This design was run with modified .lib files in place of the original ASAP7 PDK's. Gate delays, capacitances and power were changed (see the excerpt below), so these are not the results of the original ASAP7. The PDK's .lef, .gds and wire RC files are unchanged.

**src/rtl/cp0_multi_irq.sv**
```systemverilog
// Coprocessor-0 for the 5-stage MIPS pipeline: SR/Cause/EPC/PRId, N hw + 2 sw interrupts, eret EPC bypass; CP0_TIMER_EN adds Count/Compare.
// Latency: Req, CP0Out, EPCOut combinational; state updates at next clk edge; IntAck one cycle after an interrupt is taken.
// Backpressure: none; Req flushes stage M and takes priority over any same-cycle mtc0 write.
module cp0_multi_irq #(
  parameter int          NUM_HWINT = 6,
  parameter logic [31:0] PRID_VAL  = 32'h0000_4D50
) (
  input  logic                 clk,
  input  logic                 reset,
  input  logic                 en,
  input  logic [4:0]           CP0Add,
  input  logic [31:0]          CP0In,
  output logic [31:0]          CP0Out,
  input  logic [31:0]          VPC,
  input  logic                 BDIn,
  input  logic [4:0]           ExcCodeIn,
  input  logic [NUM_HWINT-1:0] HWInt,
  input  logic                 EXLClr,
  output logic [31:0]          EPCOut,
  output logic                 Req,
  output logic                 IntAck
);
  // Index of the topmost hardware line inside the 8-bit IP field.
  localparam int TOP_IP = 2 + NUM_HWINT - 1;

  logic [7:0]           sr_im;
  logic                 sr_exl;
  logic                 sr_ie;
  logic                 cause_bd;
  logic [1:0]           ip_sw;
  logic [NUM_HWINT-1:0] ip_hw;
  logic [4:0]           cause_exc;
  logic [31:0]          epc;
  logic                 int_ack_q;
  logic                 timer_pend;

  logic [7:0]  ip;
  logic        int_req;
  logic        exc_req;
  logic        req;
  logic        wr_ok;
  logic        wr_sr;
  logic        wr_cause;
  logic        wr_epc;
  logic [31:0] vpc_al;
  logic [31:0] epc_next;
  logic [31:0] rd_dat;

  always_comb begin
    ip            = '0;
    ip[1:0]       = ip_sw;
    ip[2 +: NUM_HWINT] = ip_hw;
    ip[TOP_IP]    = ip[TOP_IP] | timer_pend;
  end

  assign int_req = (|(ip & sr_im)) & sr_ie & ~sr_exl;
  assign exc_req = (ExcCodeIn != 5'd0) & ~sr_exl;
  assign req     = int_req | exc_req;

  // A taken interrupt/exception drops any mtc0 in the same cycle.
  assign wr_ok    = en & ~req;
  assign wr_sr    = wr_ok & (CP0Add == 5'd12);
  assign wr_cause = wr_ok & (CP0Add == 5'd13);
  assign wr_epc   = wr_ok & (CP0Add == 5'd14);

  assign vpc_al   = VPC & 32'hFFFF_FFFC;
  assign epc_next = BDIn ? (vpc_al - 32'd4) : vpc_al;

  always_ff @(posedge clk) begin
    if (reset) begin
      sr_im     <= '0;
      sr_exl    <= 1'b0;
      sr_ie     <= 1'b0;
      cause_bd  <= 1'b0;
      ip_sw     <= '0;
      ip_hw     <= '0;
      cause_exc <= '0;
      epc       <= '0;
      int_ack_q <= 1'b0;
    end else begin
      ip_hw     <= HWInt;
      int_ack_q <= int_req;
      if (req) begin
        sr_exl    <= 1'b1;
        cause_bd  <= BDIn;
        cause_exc <= int_req ? 5'd0 : ExcCodeIn;
        epc       <= epc_next;
      end else begin
        if (wr_sr) begin
          sr_im  <= CP0In[15:8];
          sr_exl <= CP0In[1];
          sr_ie  <= CP0In[0];
        end
        // eret overrides an mtc0 that tries to set EXL in the same cycle.
        if (EXLClr) sr_exl <= 1'b0;
        if (wr_cause) ip_sw <= CP0In[9:8];
        if (wr_epc) epc <= CP0In & 32'hFFFF_FFFC;
      end
    end
  end

`ifdef CP0_TIMER_EN
  logic [31:0] count;
  logic [31:0] compare;
  logic        wr_count;
  logic        wr_compare;

  assign wr_count   = wr_ok & (CP0Add == 5'd9);
  assign wr_compare = wr_ok & (CP0Add == 5'd11);

  always_ff @(posedge clk) begin
    if (reset) begin
      count      <= '0;
      compare    <= '0;
      timer_pend <= 1'b0;
    end else begin
      count <= wr_count ? CP0In : count + 32'd1;
      if (wr_compare) begin
        compare    <= CP0In;
        timer_pend <= 1'b0;
      end else if ((count == compare) && (compare != 32'd0)) begin
        timer_pend <= 1'b1;
      end
    end
  end
`else
  assign timer_pend = 1'b0;
`endif

  always_comb begin
    rd_dat = '0;
    case (CP0Add)
`ifdef CP0_TIMER_EN
      5'd9:  rd_dat = count;
      5'd11: rd_dat = compare;
`endif
      5'd12: rd_dat = {16'd0, sr_im, 6'd0, sr_exl, sr_ie};
      5'd13: rd_dat = {cause_bd, 15'd0, ip, 1'b0, cause_exc, 2'b00};
      5'd14: rd_dat = epc;
      5'd15: rd_dat = PRID_VAL;
      default: rd_dat = '0;
    endcase
  end

  // Forward a same-cycle mtc0 EPC so a following eret redirects correctly.
  assign EPCOut = (en & (CP0Add == 5'd14) & ~req) ? (CP0In & 32'hFFFF_FFFC) : epc;
  assign CP0Out = rd_dat;
  assign Req    = req;
  assign IntAck = int_ack_q;

endmodule

```
**config.mk**
```make
export PLATFORM = asap7
export DESIGN_NAME = cp0_multi_irq
export DESIGN_NICKNAME = d
export VERILOG_FILES = /design/src/rtl/cp0_multi_irq.sv
export SDC_FILE = /design/constraint.sdc
export NUM_CORES = 1
export LEC_CHECK = 0
export BC_NLDM_LIB_FILES = /design/modified/asap7sc7p5t_AO_RVT_FF_nldm_211120.lib /design/modified/asap7sc7p5t_INVBUF_RVT_FF_nldm_220122.lib /design/modified/asap7sc7p5t_OA_RVT_FF_nldm_211120.lib /design/modified/asap7sc7p5t_SIMPLE_RVT_FF_nldm_211120.lib /design/modified/asap7sc7p5t_SEQ_RVT_FF_nldm_220123.lib
export BUFFER_PORTS_ARGS = -buffer_cell BUFx4_ASAP7_75t_R
export CAP_MARGIN = 25
export CORE_MARGIN = 1.2
export CORE_UTILIZATION = 57
export CORNER = BC
export DETAILED_ROUTE_END_ITERATION = 10
export PLACE_DENSITY = 0.88
export SYNTH_ARGS = -nofsm -noshare
export SYNTH_HDL_FRONTEND = slang
export SYNTH_SLANG_ARGS = --single-unit
```
**constraint.sdc**
```tcl
# times in ps, capacitances in fF
create_clock -name clk -period 380 [get_ports clk]
set_input_delay 19 -clock clk [delete_from_list [all_inputs] [get_ports clk]]
set_output_delay 19 -clock clk [all_outputs]
set_load 2 [all_outputs]
```
**asap7_excerpts/config.mk**
```make
# From asap7/config.mk (excerpt)
# The design's config.mk overrides what is set with ?=.
export DONT_USE_CELLS          = *x1p*_ASAP7* *xp*_ASAP7*
export DONT_USE_CELLS          += SDF* ICG*
export IO_PLACER_H             ?= M4
export IO_PLACER_V             ?= M5
export PLACE_DENSITY ?= 0.60
export MIN_ROUTING_LAYER       ?= M2
export MIN_CLK_ROUTING_LAYER   ?= M4
export MAX_ROUTING_LAYER       ?= M7
```
**asap7_excerpts/tech.lef**
```lef
# From asap7/lef/asap7_tech_1x_201209.lef (excerpt)
LAYER M2
  TYPE ROUTING ;
  DIRECTION HORIZONTAL ;
  WIDTH 0.018 ;
  PITCH 0.045 0.036 ;
END M2
LAYER M3
  TYPE ROUTING ;
  DIRECTION VERTICAL ;
  PITCH 0.036 ;
  WIDTH 0.018 ;
END M3
LAYER M4
  TYPE ROUTING ;
  DIRECTION HORIZONTAL ;
  PITCH 0.048 ;
  WIDTH 0.024 ;
END M4
LAYER M5
  TYPE ROUTING ;
  DIRECTION VERTICAL ;
  PITCH 0.048 ;
  WIDTH 0.024 ;
END M5
LAYER M6
  TYPE ROUTING ;
  DIRECTION HORIZONTAL ;
  PITCH 0.064 ;
  WIDTH 0.032 ;
END M6
LAYER M7
  TYPE ROUTING ;
  DIRECTION VERTICAL ;
  PITCH 0.064 ;
  WIDTH 0.032 ;
  TYPE ROUTING ;
  DIRECTION VERTICAL ;
END M7
# From asap7/lef/asap7sc7p5t_28_R_1x_220121a.lef (excerpt)
SITE asap7sc7p5t
  CLASS CORE ;
  SIZE 0.054 BY 0.270 ;
END asap7sc7p5t
```
**asap7_excerpts/setRC.tcl**
```tcl
# From asap7/setRC.tcl (excerpt)
# Resistance in kohm and capacitance in fF, per um of wire. Final timing uses extracted values instead.
set_layer_rc -layer M2 -resistance 4.62311E-02 -capacitance 1.84542E-01
set_layer_rc -layer M3 -resistance 3.63251E-02 -capacitance 1.53955E-01
set_layer_rc -layer M4 -resistance 2.03083E-02 -capacitance 1.89434E-01
set_layer_rc -layer M5 -resistance 1.93005E-02 -capacitance 1.71593E-01
set_layer_rc -layer M6 -resistance 1.18619E-02 -capacitance 1.76146E-01
set_layer_rc -layer M7 -resistance 1.25311E-02 -capacitance 1.47030E-01
set_wire_rc -signal -resistance 3.23151E-02 -capacitance 1.73323E-01
set_wire_rc -clock -resistance 5.13971E-02 -capacitance 1.44549E-01
```
**asap7_excerpts/modified/cells.lib**
```liberty
/* modified .lib: these are not the original PDK's values */
/* Excerpt of the modified library that the flow read. It holds, for a selection of cell families,
   the type with the most total area after synthesis of the first run. It also covers part of the
   worst setup path after layout of the first run. Some of that path's arcs have their delay table,
   with only the index points near the path's slews and loads. Where several tables fit an arc's
   edges, the slowest sets its delay; tables that set no delay on this path are left out. The other
   tables are samples, cut to their first index points. All files have the units and conditions of
   the first. Other cells, attributes and tables are omitted. */
/* /design/modified/asap7sc7p5t_AO_RVT_FF_nldm_211120.lib (modified) */
library (asap7sc7p5t_AO_RVT_FF_nldm_211120) {
  delay_model : table_lookup;
  capacitive_load_unit (1,ff);
  leakage_power_unit : "1pW";
  time_unit : "1ps";
  voltage_unit : "1V";
  nom_voltage : 0.77;
  lu_table_template (delay_template_7x7_x1) {
    variable_1 : input_net_transition;
    variable_2 : total_output_net_capacitance;
  }
  power_lut_template (power_template_7x7_x1) {
    variable_1 : input_transition_time;
    variable_2 : total_output_net_capacitance;
  }
  cell (AO21x1_ASAP7_75t_R) {
    area : 0.08748;
    pin (Y) {
      direction : output;
      function : "(A1 * A2) + (B)";
      timing () {
        related_pin : "B";
        timing_sense : positive_unate;
        timing_type : combinational;
        when : "(!A1 * A2)";
        cell_rise (delay_template_7x7_x1) {
          index_1 ("20, 40");
          index_2 ("0.72, 1.44");
          values ( \
            "12.2789, 14.1711", \
            "14.7795, 16.68" \
          );
        }
      }
    }
    pin (A1) {
      direction : input;
      capacitance : 0.570407;
      rise_capacitance : 0.570407;
      fall_capacitance : 0.562669;
    }
    pin (A2) {
      direction : input;
      capacitance : 0.583439;
      rise_capacitance : 0.583439;
      fall_capacitance : 0.583281;
    }
    pin (B) {
      direction : input;
      capacitance : 0.583706;
      rise_capacitance : 0.576673;
      fall_capacitance : 0.583706;
    }
  }
  cell (AOI211x1_ASAP7_75t_R) {
    area : 0.17496;
    leakage_power () {
      value : 81.5222;
    }
    pin (Y) {
      direction : output;
      function : "(!A1 * !B * !C) + (!A2 * !B * !C)";
      internal_power () {
        related_pin : "C";
        when : "(!A1 * !A2 * !B)";
        rise_power (power_template_7x7_x1) {
          index_1 ("5, 10, 20");
          index_2 ("0.72, 1.44, 2.88");
          values ( \
            "0.279696, 0.284573, 0.288966", \
            "0.273457, 0.276769, 0.281296", \
            "0.272205, 0.27367, 0.278833" \
          );
        }
      }
    }
    pin (A1) {
      direction : input;
      capacitance : 0.842508;
      rise_capacitance : 0.834532;
      fall_capacitance : 0.842508;
    }
    pin (A2) {
      direction : input;
      capacitance : 0.91724;
      rise_capacitance : 0.902692;
      fall_capacitance : 0.91724;
    }
    pin (B) {
      direction : input;
      capacitance : 0.897067;
      rise_capacitance : 0.882061;
      fall_capacitance : 0.897067;
    }
    pin (C) {
      direction : input;
      capacitance : 0.974906;
      rise_capacitance : 0.974906;
      fall_capacitance : 0.973388;
    }
  }
}
/* /design/modified/asap7sc7p5t_INVBUF_RVT_FF_nldm_220122.lib (modified) */
library (asap7sc7p5t_INVBUF_RVT_FF_nldm_211120) {
  lu_table_template (delay_template_7x7_x1) {
    variable_1 : input_net_transition;
    variable_2 : total_output_net_capacitance;
  }
  cell (BUFx2_ASAP7_75t_R) {
    area : 0.0729;
    leakage_power () {
      value : 106.984;
    }
    pin (Y) {
      direction : output;
      function : "A";
    }
    pin (A) {
      direction : input;
      capacitance : 0.398159;
      rise_capacitance : 0.398159;
      fall_capacitance : 0.397927;
    }
  }
  cell (BUFx3_ASAP7_75t_R) {
    area : 0.08748;
    pin (Y) {
      direction : output;
      function : "A";
      timing () {
        related_pin : "A";
        timing_sense : positive_unate;
        timing_type : combinational;
        cell_fall (delay_template_7x7_x1) {
          index_1 ("5, 10");
          index_2 ("11.52, 23.04, 46.08");
          values ( \
            "12.1409, 17.3143, 27.5155", \
            "13.0587, 18.2399, 28.4457" \
          );
        }
      }
    }
    pin (A) {
      direction : input;
      capacitance : 0.478524;
      rise_capacitance : 0.478423;
      fall_capacitance : 0.478524;
    }
  }
  cell (BUFx4_ASAP7_75t_R) {
    area : 0.10206;
    pin (Y) {
      direction : output;
      function : "A";
      timing () {
        related_pin : "A";
        timing_sense : positive_unate;
        timing_type : combinational;
        cell_fall (delay_template_7x7_x1) {
          index_1 ("5, 10");
          index_2 ("2.88, 5.76, 11.52, 23.04");
          values ( \
            "10.8, 12.2621, 14.6895, 18.9094", \
            "11.6582, 13.1471, 15.5833, 19.8098" \
          );
        }
      }
    }
    pin (A) {
      direction : input;
      capacitance : 0.401557;
      rise_capacitance : 0.401557;
      fall_capacitance : 0.401227;
    }
  }
  cell (INVx1_ASAP7_75t_R) {
    area : 0.04374;
    leakage_power () {
      value : 48.9243;
    }
    pin (Y) {
      direction : output;
      function : "!A";
      timing () {
        related_pin : "A";
        timing_sense : negative_unate;
        timing_type : combinational;
        cell_rise (delay_template_7x7_x1) {
          index_1 ("5, 10, 20");
          index_2 ("0.72, 1.44");
          values ( \
            "4.27289, 5.8976", \
            "5.48885, 7.2811", \
            "7.20966, 9.59032" \
          );
        }
      }
    }
    pin (A) {
      direction : input;
      capacitance : 0.499113;
      rise_capacitance : 0.499085;
      fall_capacitance : 0.499113;
    }
  }
}
/* /design/modified/asap7sc7p5t_OA_RVT_FF_nldm_211120.lib (modified) */
library (asap7sc7p5t_OA_RVT_FF_nldm_211120) {
  lu_table_template (delay_template_7x7_x1) {
    variable_1 : input_net_transition;
    variable_2 : total_output_net_capacitance;
  }
  power_lut_template (power_template_7x7_x1) {
    variable_1 : input_transition_time;
    variable_2 : total_output_net_capacitance;
  }
  cell (OA211x2_ASAP7_75t_R) {
    area : 0.11664;
    leakage_power () {
      value : 152.719;
    }
    pin (Y) {
      direction : output;
      function : "(A1 * B * C) + (A2 * B * C)";
      timing () {
        related_pin : "A1";
        timing_sense : positive_unate;
        timing_type : combinational;
        cell_rise (delay_template_7x7_x1) {
          index_1 ("5, 10, 20");
          index_2 ("1.44, 2.88");
          values ( \
            "19.1654, 22.0211", \
            "20.5709, 23.3318", \
            "23.277, 26.1049" \
          );
        }
      }
      internal_power () {
        related_pin : "C";
        when : "(!A1 * A2 * B)";
        rise_power (power_template_7x7_x1) {
          index_1 ("5, 10, 20");
          index_2 ("1.44, 2.88");
          values ( \
            "0.297501, 0.305279", \
            "0.294742, 0.302257", \
            "0.291318, 0.297666" \
          );
        }
      }
    }
    pin (A1) {
      direction : input;
      capacitance : 0.395051;
      rise_capacitance : 0.391746;
      fall_capacitance : 0.395051;
    }
    pin (A2) {
      direction : input;
      capacitance : 0.416406;
      rise_capacitance : 0.416149;
      fall_capacitance : 0.416406;
    }
    pin (B) {
      direction : input;
      capacitance : 0.319022;
      rise_capacitance : 0.319022;
      fall_capacitance : 0.314112;
    }
    pin (C) {
      direction : input;
      capacitance : 0.326501;
      rise_capacitance : 0.326501;
      fall_capacitance : 0.320574;
    }
  }
}
/* /design/modified/asap7sc7p5t_SIMPLE_RVT_FF_nldm_211120.lib (modified) */
library (asap7sc7p5t_SIMPLE_RVT_FF_nldm_250407) {
  lu_table_template (delay_template_7x7) {
    variable_1 : input_net_transition;
    variable_2 : total_output_net_capacitance;
  }
  cell (AND2x2_ASAP7_75t_R) {
    area : 0.08748;
    cell_leakage_power : 140.74;
    leakage_power () {
      value : 140.74;
    }
    pin (Y) {
      direction : output;
      function : "(A * B)";
      timing () {
        related_pin : "A";
        timing_sense : positive_unate;
        timing_type : combinational;
        cell_fall (delay_template_7x7) {
          index_1 ("10, 20");
          index_2 ("1.44, 2.88");
          values ( \
            "10.5535, 11.9975", \
            "12.682, 14.1268" \
          );
        }
      }
    }
    pin (A) {
      direction : input;
      capacitance : 0.537251;
      rise_capacitance : 0.537251;
      fall_capacitance : 0.526524;
    }
    pin (B) {
      direction : input;
      capacitance : 0.54816;
      rise_capacitance : 0.547332;
      fall_capacitance : 0.54816;
    }
  }
  cell (AND5x1_ASAP7_75t_R) {
    area : 0.11664;
    pin (Y) {
      direction : output;
      function : "(A * B * C * D * E)";
      timing () {
        related_pin : "E";
        timing_sense : positive_unate;
        timing_type : combinational;
        cell_fall (delay_template_7x7) {
          index_1 ("5, 10, 20");
          index_2 ("5.76, 11.52");
          values ( \
            "18.5437, 27.1726", \
            "19.6332, 28.2714", \
            "21.8109, 30.4404" \
          );
        }
      }
    }
    pin (A) {
      direction : input;
      capacitance : 0.537492;
      rise_capacitance : 0.535718;
      fall_capacitance : 0.537492;
    }
    pin (B) {
      direction : input;
      capacitance : 0.494987;
      rise_capacitance : 0.494987;
      fall_capacitance : 0.485363;
    }
    pin (C) {
      direction : input;
      capacitance : 0.493645;
      rise_capacitance : 0.493645;
      fall_capacitance : 0.483162;
    }
    pin (D) {
      direction : input;
      capacitance : 0.493339;
      rise_capacitance : 0.493339;
      fall_capacitance : 0.482282;
    }
    pin (E) {
      direction : input;
      capacitance : 0.532385;
      rise_capacitance : 0.532385;
      fall_capacitance : 0.520502;
    }
  }
  cell (NAND2x1_ASAP7_75t_R) {
    area : 0.08748;
    cell_leakage_power : 131.441;
    leakage_power () {
      value : 131.441;
    }
    pin (Y) {
      direction : output;
      function : "(!A) + (!B)";
      timing () {
        related_pin : "A";
        timing_sense : negative_unate;
        timing_type : combinational;
        cell_rise (delay_template_7x7) {
          index_1 ("5, 10, 20");
          index_2 ("0.72, 1.44, 2.88");
          values ( \
            "5.35091, 6.73247, 9.41802", \
            "6.48185, 7.87166, 10.5755", \
            "8.48307, 10.1367, 12.9472" \
          );
        }
      }
    }
    pin (A) {
      direction : input;
      capacitance : 1.00345;
      rise_capacitance : 1.00345;
      fall_capacitance : 0.972138;
    }
    pin (B) {
      direction : input;
      capacitance : 1.00491;
      rise_capacitance : 1.00341;
      fall_capacitance : 1.00491;
    }
  }
  cell (NOR2x1_ASAP7_75t_R) {
    area : 0.08748;
    cell_leakage_power : 61.9284;
    leakage_power () {
      value : 61.9284;
    }
    pin (Y) {
      direction : output;
      function : "(!A * !B)";
      timing () {
        related_pin : "B";
        timing_sense : negative_unate;
        timing_type : combinational;
        cell_rise (delay_template_7x7) {
          index_1 ("40, 80, 160");
          index_2 ("0.72, 1.44, 2.88");
          values ( \
            "10.3387, 13.5952, 18.8434", \
            "13.1327, 17.3964, 24.3248", \
            "16.904, 22.4402, 31.3977" \
          );
        }
      }
    }
    pin (A) {
      direction : input;
      capacitance : 0.81708;
      rise_capacitance : 0.789563;
      fall_capacitance : 0.81708;
    }
    pin (B) {
      direction : input;
      capacitance : 0.828143;
      rise_capacitance : 0.828143;
      fall_capacitance : 0.826673;
    }
  }
  cell (OR4x1_ASAP7_75t_R) {
    area : 0.10206;
    cell_leakage_power : 90.1429;
    leakage_power () {
      value : 90.1429;
    }
    pin (Y) {
      direction : output;
      function : "(A) + (B) + (C) + (D)";
      timing () {
        related_pin : "A";
        timing_sense : positive_unate;
        timing_type : combinational;
        cell_rise (delay_template_7x7) {
          index_1 ("5, 10, 20");
          index_2 ("0.72, 1.44, 2.88");
          values ( \
            "7.14906, 8.62515, 11.3934", \
            "8.17054, 9.6484, 12.4248", \
            "9.57861, 11.0859, 13.886" \
          );
        }
      }
    }
    pin (A) {
      direction : input;
      capacitance : 0.479559;
      rise_capacitance : 0.479559;
      fall_capacitance : 0.478427;
    }
    pin (B) {
      direction : input;
      capacitance : 0.447961;
      rise_capacitance : 0.439565;
      fall_capacitance : 0.447961;
    }
    pin (C) {
      direction : input;
      capacitance : 0.447004;
      rise_capacitance : 0.437756;
      fall_capacitance : 0.447004;
    }
    pin (D) {
      direction : input;
      capacitance : 0.460223;
      rise_capacitance : 0.450169;
      fall_capacitance : 0.460223;
    }
  }
  cell (TIELOx1_ASAP7_75t_R) {
    area : 0.04374;
    cell_leakage_power : 1.93304;
    leakage_power () {
      value : 1.93304;
    }
    pin (L) {
      direction : output;
      function : "0";
    }
  }
  cell (XOR2x2_ASAP7_75t_R) {
    area : 0.16038;
    cell_leakage_power : 182.955;
    leakage_power () {
      value : 182.955;
    }
    pin (Y) {
      direction : output;
      function : "(A * !B) + (!A * B)";
      timing () {
        related_pin : "A";
        timing_sense : non_unate;
        timing_type : combinational;
        cell_rise (delay_template_7x7) {
          index_1 ("5, 10");
          index_2 ("1.44, 2.88");
          values ( \
            "19.9503, 22.183", \
            "21.2175, 23.4539" \
          );
        }
      }
    }
    pin (A) {
      direction : input;
      capacitance : 1.01574;
      rise_capacitance : 0.937093;
      fall_capacitance : 1.01574;
    }
    pin (B) {
      direction : input;
      capacitance : 1.10337;
      rise_capacitance : 1.10337;
      fall_capacitance : 1.0967;
    }
  }
}
/* /design/modified/asap7sc7p5t_SEQ_RVT_FF_nldm_220123.lib (modified) */
library (asap7sc7p5t_SEQ_RVT_FF_nldm_220123) {
  lu_table_template (delay_template_7x7) {
    variable_1 : input_net_transition;
    variable_2 : total_output_net_capacitance;
  }
  power_lut_template (passive_power_template_7x1) {
    variable_1 : input_transition_time;
  }
  cell (DFFHQNx1_ASAP7_75t_R) {
    area : 0.2916;
    leakage_power () {
      value : 200.428;
    }
    pin (QN) {
      direction : output;
      function : "IQN";
      timing () {
        related_pin : "CLK";
        timing_sense : non_unate;
        timing_type : rising_edge;
        cell_rise (delay_template_7x7) {
          index_1 ("5, 10, 20");
          index_2 ("0.72, 1.44, 2.88");
          values ( \
            "22.9533, 25.2186, 28.9224", \
            "24.0229, 26.2611, 29.9691", \
            "25.7664, 28.033, 31.7361" \
          );
        }
      }
    }
    pin (CLK) {
      direction : input;
      capacitance : 0.52723;
      rise_capacitance : 0.522623;
      fall_capacitance : 0.52723;
      internal_power () {
        when : "(!D * !QN)";
        fall_power (passive_power_template_7x1) {
          index_1 ("5, 10");
          values ( \
            "0.875926, 0.868855" \
          );
        }
      }
    }
    pin (D) {
      direction : input;
      capacitance : 0.627563;
      rise_capacitance : 0.627563;
      fall_capacitance : 0.625449;
    }
    ff (IQN,IQNN) {
      clocked_on : "CLK";
      next_state : "!D";
    }
  }
}
```
Results with the modified .lib:
* Word-level counts from Yosys, hierarchy flattened
Cells that the tools add are included.
Storage, ports and cells: register bits 57, latch bits 0, RAM bits 0, bits in read-only memories 0, logic and storage cells 42, memories 0
Operators by class: add/sub/neg operators 1, multiply operators 0, div/mod/pow operators 0, magnitude comparators 0, equality and inequality tests 4, shift operators 0, muxes and demuxes 9, bitwise operators 13, reductions and logical operators 6
Operator list (count):
- 32-bit two-way mux | 4
- 32-bit case mux with 4 select lines | 1
- 32-bit by 3-bit subtractor with 32-bit output (second input constant) | 1
- 5-bit by 4-bit == test with 1-bit output (second input constant) | 4
- 1-bit AND | 9
- 8-bit AND | 1
- 8-bit OR reduction | 1
- 5-bit two-way mux | 1
- 5-bit nonzero test | 1
- 2-bit AND reduction | 2
- 1-bit two-way mux | 3
- 3-bit nonzero test | 1
- 1-bit inverter | 2
- 2-bit nonzero test | 1
- 1-bit OR | 1

* Logic depth before layout (Yosys ltp)
Gate-level depths: netlist of the first run.
depth in word-level cells 11, depth in mapped cells 9

* Least setup slack after synthesis of the first run
No wires, ideal clock.
kind register to output, start register sr_im[2], end output port EPCOut[7], data arrival time 121.7 ps, data required time 361.0 ps, setup slack 239.3 ps, cell stages (with the launch flop) 8, path buffers 2, cells stage by stage DFFHQNx1 -> OA22x2 -> AND4x2 -> OA211x2 -> BUFx3 -> BUFx3 -> NOR2x1 -> AO21x1
On the way: longest elaborated chain between the ends 8
Ends and longest elaborated chain:
- start, declared | RTL line 26 | logic [7:0] sr_im;
- start signal, assigned | RTL line 90 | sr_im <= CP0In[15:8];
- 8-bit AND | RTL line 56 | assign int_req = (|(ip & sr_im)) & sr_ie & ~sr_exl;
- 8-bit OR reduction | RTL line 56
- 1-bit AND (2 in a row) | RTL line 56
- 1-bit OR | RTL line 58 | assign req = int_req | exc_req;
- 1-bit inverter (no source line)
- 1-bit AND | RTL line 146 | assign EPCOut = (en & (CP0Add == 5'd14) & ~req) ? (CP0In & 32'hFFFF_FFFC) : epc;
- 32-bit two-way mux | RTL line 146
- end, declared | RTL line 19 | output logic [31:0] EPCOut,
No other way between the ends.

* Final worst setup path of the first run
start input port CP0Add[1], end output port EPCOut[16]
On the way: longest elaborated chain between the ends 4
Ends and longest elaborated chain:
- start, declared | RTL line 11 | input logic [4:0] CP0Add,
- 5-bit by 4-bit == test with 1-bit output | RTL line 146
- 1-bit AND (2 in a row) | RTL line 146
- 32-bit two-way mux | RTL line 146
No other way between the ends.

* The excerpt's cells in the synthesized netlist of the first run
Cells by type:
- DFFHQNx1 | count 55, area 16.038 µm²
- OA211x2 | count 46, area 5.365 µm²
- AOI211x1 | count 24, area 4.199 µm²
- NAND2x1 | count 46, area 4.024 µm²
- NOR2x1 | count 45, area 3.937 µm²
- XOR2x2 | count 20, area 3.208 µm²
- AO21x1 | count 36, area 3.149 µm²
- BUFx2 | count 37, area 2.697 µm²
- OR4x1 | count 23, area 2.347 µm²
- AND2x2 | count 16, area 1.400 µm²
- BUFx3 | count 12, area 1.050 µm²
- INVx1 | count 22, area 0.962 µm²
- AND5x1 | count 2, area 0.233 µm²
- TIELOx1 | count 1, area 0.044 µm²
- types not in the excerpt (19) | count 111, area 13.326 µm²
- total | count 496, area 61.980 µm²

* Worst setup path after layout of the first run, arc by arc
With extracted wires. A load is pins plus wire; the timer also models wire resistance, so a delay can differ from the table's value at that load.
Launch: kind input to output, input arrival 19.0 ps
Arcs:
- BUFx4 | timing arc A -> Y, transitions fall -> fall, input wire delay 0.0 ps, input transition 0.1 ps, load 11.04 fF, cell delay 12.1 ps
- AND2x2 | timing arc A -> Y, transitions fall -> fall, input wire delay 1.4 ps, input transition 13.4 ps, load 0.57 fF, cell delay 10.4 ps
- AND5x1 | timing arc E -> Y, transitions fall -> fall, input wire delay 0.0 ps, input transition 3.3 ps, load 0.68 fF, cell delay 10.6 ps
- BUFx3 | timing arc A -> Y, transitions fall -> fall, input wire delay 0.1 ps, input transition 4.3 ps, load 42.06 fF, cell delay 13.9 ps
- OA211x2 | timing arc C -> Y, transitions fall -> fall, input wire delay 22.4 ps, input transition 79.6 ps, load 34.63 fF, cell delay 83.2 ps
- NOR2x1 | timing arc B -> Y, transitions fall -> rise, input wire delay 21.1 ps, input transition 120.2 ps, load 0.67 fF, cell delay 14.7 ps
- AO21x1 | timing arc B -> Y, transitions rise -> rise, input wire delay 0.1 ps, input transition 20.8 ps, load 0.42 fF, cell delay 11.6 ps
- BUFx4 | timing arc A -> Y, transitions rise -> rise, input wire delay 0.0 ps, input transition 7.7 ps, load 2.70 fF, cell delay 10.5 ps
End of the path: data arrival time 231.5 ps, data required time 361.0 ps, setup slack 129.5 ps

Results with the modified .lib:
==> flow_summary_export.csv, run 1 <==
group,metric,value,unit
cells_and_area,insertedDiodeCount,0,
synth,synth_top_area_frac,0.259,
synth,post-synth-top-count-cell,"DFFHQNx1",
clock_network,cts_tree,"built",
global_route,first_global_vias,4801,
synth,avgSynthCellArea,0.125,µm²
cells_and_area,multi_input_area,39.5,µm²
synth,ys_seq_area_frac,0.259,
placement,numPortBuffers,146,
synth,ys_types,33,
clock_network,cts_setup_buffers,0,
sta,finalSetupViolations,0,
critical_path,critPathLaunchType,"input port",
synth,synth_warnings,1,
detailed_routing,wl_m3,729,µm
run_status,status,"completed",
critical_path,critPathTopFamily,"compound AO/OA/AOI/OAI gates",
power_and_ir_drop,power_leakage,65.2,nW
critical_path,cp_slowest_stage_delay,83,ps
synth,synth_area,62.0,µm²
sta,finalCriticalPeriod,250,ps
detailed_routing,initialDrtViolationCount,147,
die,core,106,µm²
run,cap_violations,0,
detailed_routing,vias,5094,
synth,synth_commonest_cells,"DFFHQNx1 (55), NAND2x1 (46), OA211x2 (46)",
cells_and_area,drive_gt1_frac,0.481,
detailed_routing,postRouteAntennaNets,0,
die,initial_core_util,0.583,
die,ios,151,
clock_network,clk_latency,25,ps
sta,tns,0,ps
clock_network,cts-root-buf,"BUFx2",
die,num_rows,38,
detailed_routing,wl_per_cell,2.26,µm
global_route,grt-ovfl-total,0,
sta,fin_skew,3.06,ps
sta,max_freq,3.99,GHz
critical_path,crit_buf_inv,3,
critical_path,cpMostUsedCell,"BUFx4",
synth,yosysTopAreaCell,"DFFHQNx1",
sta,max_slew_margin,0.584,
synth,synth.area.top_cells,"DFFHQNx1 (26%), OA211x2 (8.7%), AOI211x1 (6.8%)",
critical_path,critPathSlowestCell,"OA211x2",
hold_path,hold_path.class,"input port to flop",
critical_path,crit_fanout,50,
cells_and_area,fill_cells,592,
die,die_y,12.8,µm
detailed_routing,drcViolationCount,0,
sta,min_period_over_period,0.659,
critical_path,path_cells,"BUFx4, AND2x2, AND5x1, BUFx3, OA211x2, NOR2x1, AO21x1, BUFx4",
cells_and_area,area_growth,20.6,%
detailed_routing,routedLengthm2,523,µm
clock_network,cts_sinks,55,
sta,hold_viol,0,
global_route,grt_pass1_wl,2.34,mm
global_route,grt_max_degree,51,
cells_and_area,regArea,16.0,µm²
sta,worstMarginPinSlew,133,ps
global_route,grt_use_total,0.109,
critical_path,arrival,231,ps
detailed_routing,wl_m4,164,µm
detailed_routing,routed_via_density,7.59,
power_and_ir_drop,power.density,7540,nW/µm²
cells_and_area,nets,679,
clock_network,cts-htree-levels,2,
clock_network,clockBufferDepth,2,
sta,finalMaxSlewViolations,0,
detailed_routing,drt-total-wl,1.51,mm
power_and_ir_drop,vdd_drop_max,3.58,mV
synth,ys_ff_latch,55,
clock_network,cts_resized,0,
sta,rsz0062_at_grt,"no",
detailed_routing,dr.pass1.iters,4,
critical_path,path_class,"input port to output port",
synth,synthArstFlopShare,0,
synth,synth-main-ff-cell,"DFFHQNx1",
clock_network,cts.reportedPaths.clkPinSlew,23,ps
synth,synthCells,496,
placement,dp_hpwl,1.18,mm
placement,gp_congestion,0.580,
die,dieArea,165,µm²
die,die_width,12.8,µm
cells_and_area,finish.utilization,0.703,
critical_path,cp.required,361,ps
critical_path,end_kind,"output port",
clock_network,numCtsBuffers,5,
[worst paths after layout]
| check | endpoint | slack [ps] | from | cells after the start |
|---|---|---|---|---|
| setup / recovery | EPCOut[16] | 130 | CP0Add[1] | 8 |
| hold / removal | ip_hw[0] | 2 | HWInt[0] | 2 |
| setup reg to reg | epc[27] | 174 | sr_exl | 5 |
| hold reg to reg | epc[27] | 38 | epc[27] | 2 |
[metal layers]
layer / part of all wire / GRT usage / vias up
M1: - / - / 1959
M2: 0.35 / 0.240 / 2655
M3: 0.48 / 0.219 / 378
M4: 0.11 / 0.0315 / 102
M5: 0.064 / 0.0426 / 0
M6: 0 / 0 / 0
M7: 0 / 0 / -
[layout make-up]
class                      count  share of cell area
clock buffer                   5             0.00488
clock inverter                 3             0.00390
inverter                      23              0.0137
multi-input combinational    357               0.529
sequential                    55               0.215
tap                           76              0.0296
tie                            2             0.00117
timing repair buffer         150               0.203
[registers in the layout, summed over array words and instances, names as in the netlist, 2 cells and up]
register   cells
sr_im          8
epc           30
ip_sw          2
ip_hw          6
cause_exc      5
[logic make-up after synthesis]
logic type                synth area share
DFF                                  0.259
other                             0.000706
buffers and inverters                0.103
AOI/OAI and AO/OA                    0.324
and+or+nand+nor                      0.249
xor gates and xnor gates            0.0652
[through the flow]
step | hold WS [ps] | instance area, µm² | worst slack, ps | total power [mW] | std cells
after floorplan | 19.9 | 62.0 | 239 | 0.415 | 497
after CTS | 0.714 | 74.5 | 153 | 0.565 | 668
final | 1.73 | 74.8 | 130 | 0.564 | 671
after global routing | 0.331 | 74.8 | 134 | 0.578 | 671
after detailed placement | 29.5 | 73.9 | 157 | 0.474 | 660
after global placement | 29.5 | 73.9 | 157 | 0.472 | 660
[what timing repair did]
action / 4_1_cts / 5_1_grt
endpoints found under the setup margin: 0 / 0
endpoints found under the hold margin: 0 / 3
hold buffers: 0 / 3
[cells in the final DEF (no fill, tap or decap), types with 6 or more instances in the layout]
master and count:
OA21x2 21, OA22x2 8, BUFx4 146, NOR2x1 45
XOR2x2 20, NAND2x1 46, OR4x1 23, DFFHQNx1 55
OAI22x1 14, AND2x2 16, AOI211x1 24, OR3x1 16
AO21x1 36, OA211x2 46, OR2x2 7, BUFx2 8
OR5x1 8, OAI21x1 6, INVx1 22
[report_power, final]
part | switching (mW) | internal (mW) | leakage [nW]
combinational | 0.0638 | 0.105 | 52.8
clock | 0.0752 | 0.0240 | 0.610
sequential | 0.0143 | 0.281 | 11.8
total | 0.153 | 0.411 | 65.2
Note: power is estimated with default switching activity, not from simulation.
==> run 2, diff against run 1 <==
--- a/config.mk
+++ b/config.mk
@@ -9,10 +9,10 @@
 export BUFFER_PORTS_ARGS = -buffer_cell BUFx4_ASAP7_75t_R
 export CAP_MARGIN = 25
 export CORE_MARGIN = 1.2
-export CORE_UTILIZATION = 57
+export CORE_UTILIZATION = 53
 export CORNER = BC
 export DETAILED_ROUTE_END_ITERATION = 10
-export PLACE_DENSITY = 0.88
+export PLACE_DENSITY = 0.82
 export SYNTH_ARGS = -nofsm -noshare
 export SYNTH_HDL_FRONTEND = slang
 export SYNTH_SLANG_ARGS = --single-unit
==> constraint.sdc (replaced) <==
# times in ps, capacitances in fF
create_clock -name clk -period 240 [get_ports clk]
set_input_delay 12 -clock clk [delete_from_list [all_inputs] [get_ports clk]]
set_output_delay 12 -clock clk [all_outputs]
set_load 2 [all_outputs]
Results with the modified .lib:
==> run 2 against run 1 <==
Compared with the run above:
- worst hold slack got worse by 0.77 ps
- setup slack got worse by 92 ps
- combinational power rose by 60%
- critical path depth shrank 2
- count of clock-buffer cells in the layout stayed put
- sequential power rose by 59%
- register-to-register slack worse by 110 ps
- clock power increased by 71%
- first-iteration DRC count is 9.5% lower
- highest routed layer unchanged
- die area increased by 6.1%
- sequential cell count unchanged
==> flow_summary_export.csv, run 2 (synthesis results as in run 1) <==
group,metric,value,unit
hold_path,min_path_cells,3,
detailed_routing,routed_via_density,7.58,
clock_network,cts-root-buf,"BUFx4",
detailed_routing,wl_per_cell,2.22,µm
critical_path,arrival,190,ps
detailed_routing,drt-total-wl,1.51,mm
sta,hold_viol,0,
global_route,grt_use_m2,0.230,
clock_network,clockBufferDepth,2,
cells_and_area,finish.utilization,0.666,
global_route,grt_pass1_wl,2.37,mm
cells_and_area,largest_register,"epc",
sta,worstMarginPinSlew,99.2,ps
placement,preCtsSetupSlack,52.3,ps
cells_and_area,final_cell_mix,"BUFx4 (151), DFFHQNx1 (55), NAND2x1 (46), OA211x2 (46), NOR2x1 (45)",
placement,placed_cells,664,
cells_and_area,drive_gt1_frac,0.485,
die,die_width,13.2,µm
placement,dp_hpwl,1.16,mm
cells_and_area,design_area,75.3,µm²
detailed_routing,postRouteAntennaNets,0,
cells_and_area,nets,684,
detailed_routing,dr.pass1.iters,4,
critical_path,path_cells,"NAND2x1, OA211x2, BUFx6f, NOR2x1, AO21x1, BUFx4",
cells_and_area,reg_top3,"epc: 30 flops, sr_im: 8 flops, ip_hw: 6 flops",
critical_path,critPathLaunchType,"flop",
cells_and_area,final_common_cell,"BUFx4",
sta,post-route-worst-setup-slack,37.8,ps
power_and_ir_drop,vdd_drop_max,5.94,mV
global_route,first_global_vias,4837,
critical_path,critPathSlowestCell,"OA211x2",
placement,gp_congestion,0.568,
critical_path,cp.required,228,ps
critical_path,cp_slowest_stage_delay,44,ps
power_and_ir_drop,power.density,12100,nW/µm²
critical_path,end_kind,"output port",
power_and_ir_drop,p_sw_frac,0.262,
cells_and_area,largest_reg_flops,30,
clock_network,numCtsBuffers,5,
clock_network,cts_sinks,55,
global_route,grt_use_total,0.102,
run_status,status,"completed",
critical_path,path_class,"flop to output port",
critical_path,rr_worst_depth,6,
global_route,grt-ovfl-total,0,
cells_and_area,stdcell_count,678,
die,die_y,13.2,µm
critical_path,critPathTopFamily,"compound AO/OA/AOI/OAI gates",
die,ios,151,
global_route,grt.m4_usage,0.0287,
critical_path,crit_fanout,29,
power_and_ir_drop,power_leakage,65.7,nW
critical_path,crit_buf_inv,2,
clock_network,cts-htree-levels,2,
clock_network,cts_tree,"built",
cells_and_area,insertedDiodeCount,0,
die,num_rows,39,
power_and_ir_drop,switchingPower,238,µW
detailed_routing,initialDrtViolationCount,133,
global_route,busiest_layer,"M2",
power_and_ir_drop,power_frac_comb,0.296,
sta,rsz0062_at_grt,"no",
global_route,use_m3,0.201,
placement,numPortBuffers,146,
sta,tns,0,ps
hold_path,hold_path.class,"input port to flop",
detailed_routing,drcViolationCount,0,
sta,max_freq,4.95,GHz
sta,max_slew_margin,0.690,
sta,finalMaxSlewViolations,0,
placement,placed_area,74.2,µm²
global_route,grt_max_degree,50,
sta,finalSetupViolations,0,
power_and_ir_drop,power,910,µW
sta,fin_skew,2.57,ps
sta,min_period_over_period,0.843,
die,dieArea,175,µm²
detailed_routing,vias,5137,
cells_and_area,area_growth,21.5,%
power_and_ir_drop,p_clk_frac,0.187,
critical_path,path_depth,6,
clock_network,clk_latency,25,ps
clock_network,cts.reportedPaths.clkPinSlew,15,ps
power_and_ir_drop,cellInternalPower,672,µW
die,core,113,µm²
sta,whs,0.962,ps
sta,finalCriticalPeriod,202,ps
power_and_ir_drop,seq_power_share,0.517,
die,initial_core_util,0.548,
run,cap_violations,0,
## run 2: cell count changes in the layout (fill, tap and decap cells not counted)
cell and delta:
BUFx4 +5, BUFx2 -2, BUFx3 +1, BUFx6f +1
INVx6 -1, INVx2 +1, INVx4 -1, INVx3 +1
## run 2: timing repair
item	in CTS	in global routing
setup buffers	0	0
endpoints found under the hold margin	6	0
gates resized for setup	0	0
hold buffers	6	0
## run 2: worst paths after layout
| kind | slack (ps) | endpoint | start |
|---|---|---|---|
| worst max-delay path | 38 | EPCOut[16] | sr_exl |
| worst min-delay path | 1 | ip_hw[3] | HWInt[3] |
| worst max register to register | 62 | epc[27] | sr_exl |
| worst min register to register | 38 | epc[27] | epc[27] |
## run 2: tightest hold or removal path, delay by kind of cell
kind          cells  cell delay [ps]
buf+inv           2               15
simple gates      1                8
## run 2: per-layer routing
| metal | wire length (µm) | share of wire |
|---|---|---|
| M7 | 0 | 0 |
| M6 | 0 | 0 |
| M5 | 90 | 0.060 |
| M4 | 143 | 0.095 |
| M3 | 714 | 0.47 |
| M2 | 558 | 0.37 |
## run 2: final cells by class
| type | count | area (µm²) |
|---|---|---|
| fill | 621 | 37.8 |
| multi-input combinational | 357 | 39.5 |
| clock buffer | 5 | 0.510 |
| sequential | 55 | 16.0 |
| inverter | 23 | 1.02 |
| clock inverter | 3 | 0.219 |
| tie | 2 | 0.0875 |
| timing repair buffer | 155 | 15.7 |
| tap | 78 | 2.27 |
## run 2: power groups by stage
stage          Combinational [mW]  Sequential, mW  Clock (mW)
2_1_floorplan               0.178           0.479           0
3_3_place_gp                0.265           0.483           0
3_5_place_dp                0.267           0.483           0
4_1_cts                     0.270           0.471       0.172
5_1_grt                     0.280           0.472       0.178
6_report                    0.270           0.471       0.170
